===== src/rtl/ex_muldiv_unit_if.sv =====
// ex_muldiv_unit_if: EX-stage <-> multiply/divide unit connection.
//   master : pipeline side, drives the M-ext request and observes stall/done/result
//   slave  : multiply/divide unit
// Signals:
//   E_md_start  request valid (level, held while md_stall=1)
//   E_md_op     funct3 of the M-extension op
//   E_src_a/b   forwarded rs1/rs2 operands
//   E_rd        destination register
//   md_stall    freeze request to the hazard unit
//   md_busy     an op is in flight
//   md_done     one-cycle result-valid pulse
//   md_result   result, valid while md_done=1
//   md_rd       destination register of the completed op
interface ex_muldiv_unit_if #(
    parameter int unsigned WIDTH = 32
);
    logic             E_md_start;
    logic [2:0]       E_md_op;
    logic [WIDTH-1:0] E_src_a;
    logic [WIDTH-1:0] E_src_b;
    logic [4:0]       E_rd;
    logic             md_stall;
    logic             md_busy;
    logic             md_done;
    logic [WIDTH-1:0] md_result;
    logic [4:0]       md_rd;

    modport master (
        output E_md_start, E_md_op, E_src_a, E_src_b, E_rd,
        input  md_stall, md_busy, md_done, md_result, md_rd
    );

    modport slave (
        input  E_md_start, E_md_op, E_src_a, E_src_b, E_rd,
        output md_stall, md_busy, md_done, md_result, md_rd
    );
endinterface


===== src/rtl/ex_muldiv_unit.sv =====
// ex_muldiv_unit: iterative RV32M multiply/divide unit for the EX stage.
// Magnitudes are processed one bit per cycle (shift-add multiply, restoring
// divide), then sign-corrected in a single fix-up cycle.
// Ports:
//   clk    rising-edge clock
//   rst    synchronous active-high reset
//   flush  abort any in-flight op (branch/jump redirect)
//   md     slave side of ex_muldiv_unit_if (request, stall, done, result, rd)
module ex_muldiv_unit #(
    parameter int unsigned WIDTH = 32
) (
    input  logic                clk,
    input  logic                rst,
    input  logic                flush,
    ex_muldiv_unit_if.slave     md
);

    localparam int unsigned CntW = $clog2(WIDTH);

    typedef enum logic [1:0] {StIdle, StCalc, StFix, StDone} state_e;

    state_e               state_q, state_d;
    logic [2:0]           op_q;
    logic [4:0]           rd_q;
    logic [WIDTH-1:0]     opnd_q;     // multiplicand (mul) or divisor (div) magnitude
    logic [2*WIDTH-1:0]   acc_q;      // mul: {partial, multiplier}; div: {remainder, quotient}
    logic [CntW-1:0]      cnt_q;
    logic                 neg_q;      // negate product / quotient
    logic                 neg_a_q;    // dividend was negative: remainder takes its sign
    logic [WIDTH-1:0]     result_q;
    logic [4:0]           rd_out_q;

    // Operand decode at accept
    logic             is_div, a_signed, b_signed, a_neg, b_neg;
    logic [WIDTH-1:0] a_mag, b_mag, special_res;
    logic             b_zero, ovf, special, accept;

    always_comb begin
        is_div   = md.E_md_op[2];
        a_signed = md.E_md_op inside {3'd1, 3'd2, 3'd4, 3'd6};
        b_signed = md.E_md_op inside {3'd1, 3'd4, 3'd6};
        a_neg    = a_signed & md.E_src_a[WIDTH-1];
        b_neg    = b_signed & md.E_src_b[WIDTH-1];
        a_mag    = a_neg ? -md.E_src_a : md.E_src_a;
        b_mag    = b_neg ? -md.E_src_b : md.E_src_b;
        b_zero   = is_div & (md.E_src_b == '0);
        ovf      = (md.E_md_op == 3'd4 || md.E_md_op == 3'd6)
                 & (md.E_src_a == {1'b1, {(WIDTH-1){1'b0}}})
                 & (md.E_src_b == '1);
        special  = b_zero | ovf;
        // op[1] distinguishes REM/REMU from DIV/DIVU
        special_res = '0;
        if (b_zero) begin
            special_res = md.E_md_op[1] ? md.E_src_a : '1;
        end else if (ovf) begin
            special_res = md.E_md_op[1] ? '0 : {1'b1, {(WIDTH-1){1'b0}}};
        end
        accept = (state_q == StIdle) & md.E_md_start & ~flush;
    end

    // One iteration step and the final sign fix-up
    logic [WIDTH:0]     mul_sum, div_r;
    logic [WIDTH-1:0]   div_diff, quo, rem, fix_res;
    logic               div_ge;
    logic [2*WIDTH-1:0] mul_next, div_next, prod;

    always_comb begin
        mul_sum  = {1'b0, acc_q[2*WIDTH-1:WIDTH]} + {1'b0, opnd_q};
        mul_next = acc_q[0] ? {mul_sum, acc_q[WIDTH-1:1]} : {1'b0, acc_q[2*WIDTH-1:1]};
        div_r    = {acc_q[2*WIDTH-1:WIDTH], acc_q[WIDTH-1]};
        div_ge   = div_r >= {1'b0, opnd_q};
        // When div_ge the difference is below the divisor, so the low bits suffice
        div_diff = div_r[WIDTH-1:0] - opnd_q;
        div_next = {(div_ge ? div_diff : div_r[WIDTH-1:0]), acc_q[WIDTH-2:0], div_ge};

        prod = neg_q ? -acc_q : acc_q;
        quo  = neg_q ? -acc_q[WIDTH-1:0] : acc_q[WIDTH-1:0];
        rem  = neg_a_q ? -acc_q[2*WIDTH-1:WIDTH] : acc_q[2*WIDTH-1:WIDTH];
        unique case (op_q)
            3'd0:                   fix_res = prod[WIDTH-1:0];
            3'd1, 3'd2, 3'd3:       fix_res = prod[2*WIDTH-1:WIDTH];
            3'd4, 3'd5:             fix_res = quo;
            default:                fix_res = rem;
        endcase
    end

    // FSM: state register
    always_ff @(posedge clk) begin
        if (rst) state_q <= StIdle;
        else     state_q <= state_d;
    end

    // FSM: next state
    always_comb begin
        state_d = state_q;
        unique case (state_q)
            StIdle: if (md.E_md_start) state_d = special ? StDone : StCalc;
            StCalc: if (cnt_q == CntW'(WIDTH - 1)) state_d = StFix;
            StFix:  state_d = StDone;
            StDone: state_d = StIdle;
            default: state_d = StIdle;
        endcase
        if (flush) state_d = StIdle;
    end

    // FSM: outputs
    always_comb begin
        md.md_done   = (state_q == StDone);
        md.md_busy   = (state_q != StIdle);
        md.md_stall  = md.E_md_start & ~md.md_done;
        md.md_result = result_q;
        md.md_rd     = rd_out_q;
    end

    // Datapath
    always_ff @(posedge clk) begin
        if (rst) begin
            op_q     <= '0;
            rd_q     <= '0;
            opnd_q   <= '0;
            acc_q    <= '0;
            cnt_q    <= '0;
            neg_q    <= 1'b0;
            neg_a_q  <= 1'b0;
            result_q <= '0;
            rd_out_q <= '0;
        end else if (accept) begin
            op_q    <= md.E_md_op;
            rd_q    <= md.E_rd;
            cnt_q   <= '0;
            neg_q   <= a_neg ^ b_neg;
            neg_a_q <= a_neg;
            if (is_div) begin
                opnd_q <= b_mag;
                acc_q  <= {{WIDTH{1'b0}}, a_mag};
            end else begin
                opnd_q <= a_mag;
                acc_q  <= {{WIDTH{1'b0}}, b_mag};
            end
            if (special) begin
                result_q <= special_res;
                rd_out_q <= md.E_rd;
            end
        end else if (!flush && state_q == StCalc) begin
            acc_q <= op_q[2] ? div_next : mul_next;
            cnt_q <= cnt_q + 1'b1;
        end else if (!flush && state_q == StFix) begin
            result_q <= fix_res;
            rd_out_q <= rd_q;
        end
    end

endmodule

===== src/flat_wrapper.sv =====
// flat-port wrapper written by rule: the top's interface ports become plain ports
module ex_muldiv_unit_flat 
#(
    parameter int unsigned WIDTH = 32
)
  (clk, rst, flush, md_E_md_start, md_E_md_op, md_E_src_a, md_E_src_b, md_E_rd, md_md_stall, md_md_busy, md_md_done, md_md_result, md_md_rd);
  ex_muldiv_unit_if #(.WIDTH(WIDTH)) md_i ();
  input  logic clk;
  input  logic rst;
  input  logic flush;
  input wire logic [$bits(md_i.E_md_start)-1:0] md_E_md_start;
  input wire logic [$bits(md_i.E_md_op)-1:0] md_E_md_op;
  input wire logic [$bits(md_i.E_src_a)-1:0] md_E_src_a;
  input wire logic [$bits(md_i.E_src_b)-1:0] md_E_src_b;
  input wire logic [$bits(md_i.E_rd)-1:0] md_E_rd;
  output wire logic [$bits(md_i.md_stall)-1:0] md_md_stall;
  output wire logic [$bits(md_i.md_busy)-1:0] md_md_busy;
  output wire logic [$bits(md_i.md_done)-1:0] md_md_done;
  output wire logic [$bits(md_i.md_result)-1:0] md_md_result;
  output wire logic [$bits(md_i.md_rd)-1:0] md_md_rd;
  assign md_i.E_md_start = md_E_md_start;
  assign md_i.E_md_op = md_E_md_op;
  assign md_i.E_src_a = md_E_src_a;
  assign md_i.E_src_b = md_E_src_b;
  assign md_i.E_rd = md_E_rd;
  assign md_md_stall = md_i.md_stall;
  assign md_md_busy = md_i.md_busy;
  assign md_md_done = md_i.md_done;
  assign md_md_result = md_i.md_result;
  assign md_md_rd = md_i.md_rd;
  ex_muldiv_unit #(.WIDTH(WIDTH)) u_core (.clk(clk), .rst(rst), .flush(flush), .md(md_i));
endmodule

===== config.mk =====
export PLATFORM = ihp-sg13g2
export DESIGN_NAME = ex_muldiv_unit_flat
export DESIGN_NICKNAME = d
export VERILOG_FILES = /design/src/rtl/ex_muldiv_unit_if.sv /design/src/rtl/ex_muldiv_unit.sv /design/src/flat_wrapper.sv
export SDC_FILE = /design/constraint.sdc
export NUM_CORES = 1
export LEC_CHECK = 0
export BUFFER_PORTS_ARGS = -buffer_cell sg13g2_buf_2
export CAP_MARGIN = 20
export CELL_PAD_IN_SITES_DETAIL_PLACEMENT = 0
export CELL_PAD_IN_SITES_GLOBAL_PLACEMENT = 2
export CORE_ASPECT_RATIO = 1.2
export CORE_MARGIN = 22
export CORE_UTILIZATION = 30
export DETAILED_ROUTE_END_ITERATION = 16
export GPL_TIMING_DRIVEN = 0
export HOLD_SLACK_MARGIN = 0.02
export PLACE_DENSITY = 0.73
export REMOVE_ABC_BUFFERS = 1
export SKIP_CTS_REPAIR_TIMING = 1
export SLEW_MARGIN = 10
export SYNTH_ARGS = -nofsm -noshare
export SYNTH_HDL_FRONTEND = slang
export SYNTH_SLANG_ARGS = --single-unit
export TNS_END_PERCENT = 100

===== constraint.sdc =====
create_clock -name clk -period 6.5 [get_ports clk]
set_input_delay 0.65 -clock clk [delete_from_list [all_inputs] [get_ports clk]]
set_output_delay 0.65 -clock clk [all_outputs]
set_load 0.1 [all_outputs]

### After elaboration in Yosys (flattened, before gate mapping)

Cells that the tools add are included.

* output and inout port bits: 40
* register bits after elaboration: 150

* multiplexer cells: 29
* bitwise operators: 12
* equality and inequality tests: 19
* reductions and logical operators: 18
* $lt $le $gt $ge: 1
* add/sub/neg operators: 8

Operator list (count)
* $mux W32: 15
* $mux W64: 5
* $neg A32 Y32: 4
* $pmux W32 S3: 1
* $eq A32 B32 Y1 const B: 2
* $neg A64 Y64: 1
* $add A32 B32 Y33: 1
* $ge A33 B32 Y1: 1
* $logic_not A32 Y1: 1
* $sub A32 B32 Y32: 1
* $mux W5: 4
* $eq A3 B3 Y1 const B: 4
* $eq A3 B2 Y1 const B: 3
* $and A1 B1 Y1: 8
* $pmux W2 S4: 1
* $eq A3 B1 Y1 const B: 2
* $mux W2: 3
* $ne A2 B1 Y1 const B: 3
* $reduce_bool A2 Y1: 3
* $reduce_or A2 Y1: 3
* $add A5 B1 Y5 const B: 1
* $eq A5 B5 Y1 const B: 1
* $eq A2 B2 Y1 const B: 2
* $reduce_bool A4 Y1: 1
* 14 further kinds: 16

### Longest topological paths before layout

Gate-level depths: netlist (run 1).

* word-level depth: 8
* gate-level depth with buffers: 19
* gate-level depth less buffers: 12

### Worst setup path after synthesis (run 1)

No wires, ideal clock.

* path type: in2reg
* start point: input port md_E_src_a[2]
* end point: register u_core.result_q[8], in the netlist u_core.md.md_result[8]
* cell stages on the path: 18
* setup slack: 3.802 ns
* arrival time: 2.567 ns
* cell sequence: buf_4 or4_1 buf_2 or4_1 buf_4 or4_1 buf_4 or4_1 buf_2 nor3_2 and4_1 o21ai_1 nand2_1 and2_1 buf_8 buf_8 nor2_1 nor3_1

* longest elaborated chain between the ends: 7

RTL lines
* start: declaration: line flat_wrapper.sv:13 `input wire logic [$bits(md_i.E_src_a)-1:0] md_E_src_a;`
* $eq A32 B32 Y1 (*): line ex_muldiv_unit.sv:48 `& (md.E_src_a == {1'b1, {(WIDTH-1){1'b0}}})`
* $and A1 B1 Y1 (*): line ex_muldiv_unit.sv:48
* $and A1 B1 Y1 (*): line ex_muldiv_unit.sv:49 `& (md.E_src_b == '1);`
* $mux W32: line ex_muldiv_unit.sv:55 `end else if (ovf) begin`
* $mux W32: line ex_muldiv_unit.sv:53 `if (b_zero) begin`
* $mux W32: line ex_muldiv_unit.sv:140 `if (special) begin`
* $mux W32: line ex_muldiv_unit.sv:127 `end else if (accept) begin`
* end signal: assignment: line ex_muldiv_unit.sv:141 `result_q <= special_res;`
* end signal: assignment: line ex_muldiv_unit.sv:148 `result_q <= fix_res;`
* end: declaration: line ex_muldiv_unit.sv:30 `logic [WIDTH-1:0] result_q;`

Every way passes the cells marked *; elsewhere a longest branch is shown, timed or not. The select of a mux whose other input is x is not followed.
A chain may end at the register's enable or synchronous reset.

### Worst setup path in the final report (run 1)

* start point: input port md_E_md_op[2]
* end point: register u_core.result_q[28], in the netlist u_core.md.md_result[28]

* longest elaborated chain between the ends: 8

RTL lines
* start: declaration: line flat_wrapper.sv:12 `input wire logic [$bits(md_i.E_md_op)-1:0] md_E_md_op;`
* $eq A3 B3 Y1: line ex_muldiv_unit.sv:47 `ovf = (md.E_md_op == 3'd4 || md.E_md_op == 3'd6)`
* $logic_or A1 B1 Y1: line ex_muldiv_unit.sv:47
* $and A1 B1 Y1: line ex_muldiv_unit.sv:48
* $and A1 B1 Y1: line ex_muldiv_unit.sv:49
* $mux W32: line ex_muldiv_unit.sv:55
* $mux W32: line ex_muldiv_unit.sv:53
* $mux W32: line ex_muldiv_unit.sv:140
* $mux W32: line ex_muldiv_unit.sv:127

Parallel ways exist; a longest one is shown, timed or not. The select of a mux whose other input is x is not followed.

==> run_results.csv, run 1 <==
group,metric,value,unit
status,outcome,"complete, but fails checks",
status,violations,"fanout limit",
synth,syn_area,30510,um2
timing,hold_viol_final,0,
placed_design,dpl_cell_area,31280,um2
timing,tns,0,ns
worst_setup_path,cp.arrival,4.77,ns
flow_run,drv_cap,0,
timing,fin_crit_sh,70.74,%
synth,syn_area_per_cell,11.86,um2
pwr,vdd_drop_max,0.003964,V
routing,ant_nets,0,
layout,fillers,6954,
pwr,pwr-share-comb,16.2,%
pwr,power,3426,uW
synth,ys.warnings.count,1,
layout,area_growth,9.998,%
pwr,p_leak,4.329,uW
synth,synth_xor_area_share,11.85,%
grt,antenna_found_initial,2,
routing,num_vias,18740,
synth,synth_comb_area_leader,"simple AND/OR/NAND/NOR gates",
worst_setup_path,setup.worst_path.end_class,"flip-flop",
layout,drive_above_1_share,6.602,%
layout,fin_util,33.17,%
floorplan,start_util,30.16,%
placed_design,port_buffers,115,
synth,ys_ff_latch,150,
floorplan,coreArea,101200,um2
timing,worst_pin_slew,0.7846,ns
routing,wire_per_inst,35.90,um
layout,layout.cells.most_common,"nand2_1",
routing,dr.pass1.iters,5,
timing,finalSetupViolCount,0,
floorplan,die-height,393.3,um
placed_design,place_congestion,0.5239,
timing,slew-limit-headroom,68.71,%
synth,synthesis.instances,2573,
floorplan,num_tap_cells,0,
layout,layout_common_cells,"nand2_1 (313), buf_1 (277), nor2_1 (276)",
clock_tree,clk_transition_reported_paths,0.02,ns
routing,remaining_drc_errors,0,
clock_tree,numCtsBuffers,49,
layout,nets,2870,
hold_path,min_path_type,"flip-flop to flip-flop",
layout,antenna_cells,0,
timing,rsz0062_at_grt,"no",
synth,synth_compound_area_share,21.75,%
floorplan,die_w,335.1,um
pwr,pwr-share-clk,45.4,%
pwr,internal_power,2575,uW
worst_setup_path,critPathKind,"primary input to flip-flop",
placed_design,dp.final_hpwl,81190,um
timing,fin_crit,4.598,ns
floorplan,io_pins,116,
grt,grt_max_degree,17,
synth,synth_cell_types,38,
timing,worst_hold_slack,0.2966,ns
clock_tree,cts_sinks,150,
grt,grt_pass1_wl,144200,um
routing,routed_wirelength,100600,um
pwr,swShare,24.73,%
synth,synth.area.mux_share,1.071,%
worst_setup_path,crit_required,6.67,ns
floorplan,dieArea,131800,um2
timing,fmaxAchievable,217.5,MHz
synth,seq_area_frac_synth,24.09,%
clock_tree,cts_tree,"built",
clock_tree,clockBufferDepth,3,
grt,grt_pass1_vias,17930,
routing,via_per_inst,6.688,
grt,grtUsageTotal,9.834,%
grt,overflow,0,
pwr,pwr-share-seq,38.4,%
pwr,net-switching-power,847.3,uW
routing,drt_iter0_drc,1519,
worst_setup_path,path_max_fanout,8,
pwr,pwr_density_cell,102.1,nW/um2
layout,design_area,33560,um2
clock_tree,clk_latency,0.31,ns
worst_setup_path,critPathLaunchType,"primary input",
clock_tree,h-tree-depth,5,
timing,drv_fanout,1,
timing,maxSlewViolCount,0,
clock_tree,cts_root_buf,"buf_16",
synth,synthSimpleGateAreaFrac,28.56,%
floorplan,rows,92,
timing,finClkSkew,0.02588,ns
-- cell usage after synthesis --
| master | n | area (um2) |
|---|---|---|
| buf_8 | 16 | 377.4 |
| nor4_2 | 7 | 152.4 |
| inv_2 | 3 | 21.77 |
| and2_2 | 1 | 10.89 |
| mux2_1 | 18 | 326.6 |
| and2_1 | 55 | 499.0 |
| or4_1 | 14 | 203.2 |
| buf_1 | 259 | 1880 |
| nand3_1 | 46 | 417.3 |
| buf_4 | 43 | 624.2 |
| tiehi | 1 | 7.258 |
| xnor2_1 | 200 | 2903 |
| nand3b_1 | 14 | 177.8 |
| nand2_1 | 313 | 2272 |
| nor2_1 | 276 | 2003 |
| nand4_1 | 41 | 446.3 |
| nor2b_2 | 1 | 12.70 |
| nor3_1 | 72 | 653.2 |
| o21ai_1 | 271 | 2459 |
| nand2b_1 | 44 | 399.2 |
| and4_1 | 6 | 87.09 |
| a21o_1 | 29 | 368.3 |
| or3_1 | 18 | 228.6 |
| a21oi_1 | 245 | 2223 |
| a22oi_1 | 82 | 889.6 |
| a21oi_2 | 1 | 14.52 |
| dfrbpq_1 | 150 | 7348 |
| nor2b_1 | 31 | 281.2 |
| xor2_1 | 49 | 711.2 |
| nor3_2 | 5 | 81.65 |
| and3_1 | 14 | 177.8 |
| nand2_2 | 1 | 10.89 |
| nor4_1 | 28 | 304.8 |
| or2_1 | 30 | 272.2 |
| nor2_2 | 2 | 21.77 |
| buf_2 | 53 | 480.8 |
| a221oi_1 | 47 | 682.2 |
| inv_1 | 87 | 473.6 |
-- worst max-delay path, stage by stage --
cell and delay, ns:
buf_2 0.12, buf_1 0.18, buf_1 0.16, buf_1 0.19, buf_1 0.20, inv_1 0.16, buf_1 0.21, nor2_1 0.14
nand2b_1 0.09, nor4_2 0.29, buf_1 0.36, buf_1 0.32, o21ai_1 0.11, nand2_1 0.08, and2_1 0.10, buf_1 0.30
buf_1 0.38, buf_1 0.26, buf_1 0.20, nand3_1 0.14, a21oi_1 0.10
-- stage by stage --
stage,std cells,setup slack [ns]
6_report,2802,1.902
5_1_grt,2802,1.710
4_1_cts,2802,2.009
3_5_place_dp,2743,1.624
3_3_place_gp,2466,-3.755
2_1_floorplan,2351,1.092
-- logic make-up (layout without fill, tap and decap cells) --
logic type,Yosys count,in the layout
DFF,150,150
buffers and inverters,461,541
AOI/OAI and AO/OA,675,675
xor gates and xnor gates,249,249
muxes,18,18
other,1,150
and+or+nand+nor,1019,1019
-- path summary, 6_finish.rpt --
check	start	end	slack, ns	cells past startpoint
setup / recovery	md_E_md_op[2]	u_core.md.md_result[28]$_SDFFE_PP0P_	1.90	21
hold / removal	u_core.md.md_result[7]$_SDFFE_PP0P_	u_core.md.md_result[7]$_SDFFE_PP0P_	0.30	2
setup reg to reg	u_core.acc_q[36]$_SDFFE_PP0P_	u_core.acc_q[62]$_SDFFE_PP0P_	2.87	13
hold reg to reg	u_core.md.md_result[7]$_SDFFE_PP0P_	u_core.md.md_result[7]$_SDFFE_PP0P_	0.30	2
-- routing by layer --
layer / vias up / global-route usage [%] / wire length [um]
Metal1: 9026 / - / -
Metal2: 8987 / 25.03 / 51070
Metal3: 726 / 15.16 / 43870
Metal4: 2 / 0.1680 / 5609
Metal5: - / 0 / 36
-- layout make-up --
| class | count | area, um2 | area share, % |
|---|---|---|---|
| repair buffers | 392 | 3054 | 9.100 |
| clock buffers | 49 | 2223 | 6.624 |
| multi-input cells | 1961 | 19290 | 57.49 |
| flip-flops and latches | 150 | 7348 | 21.90 |
| clock inverters | 10 | 54.43 | 0.1622 |
| tie cells | 150 | 1089 | 3.244 |
| inverters | 90 | 495.3 | 1.476 |
-- power by group through the flow --
stage                     clock network [uW]  logic, uW  registers (uW)
after floorplan                            0        335            1320
after global placement                     0        502            1350
after detailed placement                   0        544            1320
after CTS                               1560        546            1320
after global routing                    1610        607            1320
final                                   1560        554            1320
-- registers in the layout, indices dropped and copies added, names as in the netlist --
register / count
u_core.cnt_q: 5
u_core.md.md_rd: 5
u_core.md.md_result: 32
u_core.rd_q: 5
u_core.op_q: 3
u_core.opnd_q: 32
u_core.state_q: 2
u_core.neg_a_q: 1
u_core.neg_q: 1
u_core.acc_q: 64
Power figures use the tool's default switching activity.
==> inputs of run 2 (changes only) <==
clock period = 4.55 ns   (was 6.5 ns; I/O delays follow)
==> run 2 against run 1 <==
Effect of this change: the flow still finishes with violations (fanout limit); clock power increased by 42%; critical endpoint is now u_core.md.md_result[5]$_SDFFE_PP0P_; via count is essentially flat; worst setup slack worse by 1.7 ns; total power rose by 43%; register-to-register slack got worse by 2.0 ns; routed wire length about the same; largest power group unchanged; global-route usage did not move; core utilization barely moved; flip-flop and latch count unchanged; count of clock-buffer cells in the layout unchanged.
==> run_results.csv, run 2 (same netlist as run 1, synthesis figures left out) <==
group,metric,value,unit
routing,drt_iter0_drc,1522,
hold_path,min_path_type,"flip-flop to flip-flop",
worst_setup_path,critPathKind,"primary input to flip-flop",
clock_tree,clk_latency,0.31,ns
timing,fin_crit_sh,94.77,%
layout,largest_register_ffs,64,
pwr,p_leak,4.329,uW
layout,antenna_cells,0,
layout,layout_common_cells,"nand2_1 (313), nor2_1 (276), buf_1 (276)",
timing,slew-limit-headroom,67.86,%
clock_tree,clockBufferDepth,3,
worst_setup_path,cp.arrival,4.48,ns
pwr,swShare,24.74,%
layout,regArea,7348,um2
timing,fin_crit,4.312,ns
worst_setup_path,crit_path_frequent_cell,"buf_1",
grt,grt_max_degree,17,
layout,nets,2870,
pwr,pwr_density_cell,145.8,nW/um2
pwr,power,4893,uW
routing,via_per_inst,6.691,
worst_setup_path,critPathLaunchType,"primary input",
floorplan,start_util,30.16,%
grt,grt_pass1_wl,144200,um
grt,grtUsageTotal,9.834,%
timing,maxSlewViolCount,0,
grt,antenna_found_initial,2,
pwr,internal_power,3678,uW
routing,routed_wirelength,100600,um
timing,tns,0,ns
placed_design,place_congestion,0.5239,
routing,num_vias,18750,
clock_tree,cts_sinks,150,
hold_path,hold_depth,2,
pwr,pwr-share-comb,16.2,%
layout,layout.cells.most_common,"nand2_1",
routing,wire_per_inst,35.90,um
layout,drive_above_1_share,6.638,%
hold_path,hold_end,"u_core.md.md_result[7]$_SDFFE_PP0P_",
hold_path,min_from,"u_core.md.md_result[7]$_SDFFE_PP0P_",
layout,layoutNonFillerInstCount,2802,
timing,setup_ws,0.2379,ns
layout,multiInputGateArea,19290,um2
worst_setup_path,path_cells,"buf_2 -> buf_1 -> buf_1 -> buf_1 -> buf_1 -> inv_1 -> buf_1 -> nor2_1 -> nand2b_1 -> nor4_2 -> buf_1 -> buf_1 -> o21ai_1 -> nand2_1 -> and2_1 -> buf_1 -> buf_1 -> buf_1 -> nand3_1 -> a21oi_1",
timing,drv_fanout,1,
timing,finClkSkew,0.02588,ns
layout,area_growth,10.00,%
floorplan,die_w,335.1,um
floorplan,dieArea,131800,um2
clock_tree,h-tree-depth,5,
status,outcome,"complete, but fails checks",
routing,wl_metal4,5651,um
routing,wl_metal2,51030,um
timing,worst_pin_slew,0.8060,ns
placed_design,dp.final_hpwl,81190,um
worst_setup_path,r2r-end,"u_core.acc_q[62]$_SDFFE_PP0P_",
grt,overflow,0,
placed_design,port_buffers,115,
layout,fillers,6953,
clock_tree,cts_tree,"built",
timing,rsz0062_at_grt,"no",
routing,dr_wl_metal3,43880,um
worst_setup_path,rrSetupSlack,0.92,ns
pwr,pwr-share-clk,45.4,%
flow_run,drv_cap,0,
layout,fin_util,33.17,%
status,violations,"fanout limit",
pwr,vdd_drop_max,0.005662,V
timing,finalSetupViolCount,0,
floorplan,die-height,393.3,um
placed_design,dp.cells,2743,
worst_setup_path,setup.worst_path.end_class,"flip-flop",
worst_setup_path,path_max_fanout,8,
worst_setup_path,rr_startpoint,"u_core.acc_q[36]$_SDFFE_PP0P_",
worst_setup_path,crit_required,4.72,ns
floorplan,io_pins,116,
floorplan,coreArea,101200,um2
placed_design,post-place-ws,-0.1308,ns
routing,dr.pass1.iters,5,
routing,remaining_drc_errors,0,
floorplan,num_tap_cells,0,
pwr,pwr-share-seq,38.4,%
floorplan,rows,92,
pwr,net-switching-power,1211,uW
layout,top_register,"u_core.acc_q",
worst_setup_path,r2r_cells,13,
clock_tree,numCtsBuffers,49,
timing,hold_viol_final,0,
worst_setup_path,crit_path_top_delay_cell,"buf_1",
timing,fmaxAchievable,231.9,MHz
routing,ant_nets,0,
grt,grt_pass1_vias,17930,
clock_tree,clk_transition_reported_paths,0.02,ns
clock_tree,cts_root_buf,"buf_16",
worst_setup_path,slowest_delay,0.40,ns
[run 2: cell count changes in the layout (fill, tap and decap cells not counted)]
cell and change:
buf_1 -1, buf_2 +1
[run 2: worst max-delay path by stage]
stage                   from                                   end  slack, ns  cells after the start
3_5_place_dp   md_E_md_op[2]  u_core.md.md_result[28]$_SDFFE_PP0P_      -0.13                     21
4_1_cts        md_E_md_op[2]  u_core.md.md_result[28]$_SDFFE_PP0P_       0.25                     21
5_1_grt        md_E_md_op[2]  u_core.md.md_result[12]$_SDFFE_PP0P_       0.03                     20
3_3_place_gp   md_E_md_start  u_core.md.md_result[17]$_SDFFE_PP0P_      -5.51                      6
6_report       md_E_md_op[2]   u_core.md.md_result[5]$_SDFFE_PP0P_       0.24                     20
2_1_floorplan  md_E_md_start  u_core.md.md_result[20]$_SDFFE_PP0P_      -0.66                      7
[run 2: area by class of cell]
cell class | instances | share of cell area (%)
clock buffers | 49 | 6.623
multi-input cells | 1961 | 57.49
tie cells | 150 | 3.244
clock inverters | 10 | 0.1622
inverters | 90 | 1.476
flip-flops and latches | 150 | 21.90
repair buffers | 392 | 9.105
[run 2: power groups by stage]
stage / registers (uW) / logic (uW) / clock network [uW]
floorplan: 1890 / 478 / 0
global placement: 1920 / 717 / 0
detailed placement: 1890 / 777 / 0
CTS: 1880 / 780 / 2230
global route: 1880 / 867 / 2300
finish: 1880 / 792 / 2220
[run 2: layer usage]
metal	GRT usage (%)	part of all wire, %
Metal5	0	0.036
Metal2	25.03	51
Metal3	15.16	44
Metal4	0.1680	5.6
[run 2: worst max-delay path: cells and delay by family]
kind,cells,cell delay (ns)
compound gates,2,0.19
simple gates,6,0.84
buf+inv,12,2.94
[run 2: per-stage QoR]
step / hold WS (ns) / cell area [um2]
after floorplan: 0.2942 / 28220
after global placement: 0.2925 / 29270
after detailed placement: 0.2912 / 31280
after CTS: 0.2088 / 33560
after global routing: 0.2003 / 33560
final: 0.2966 / 33560
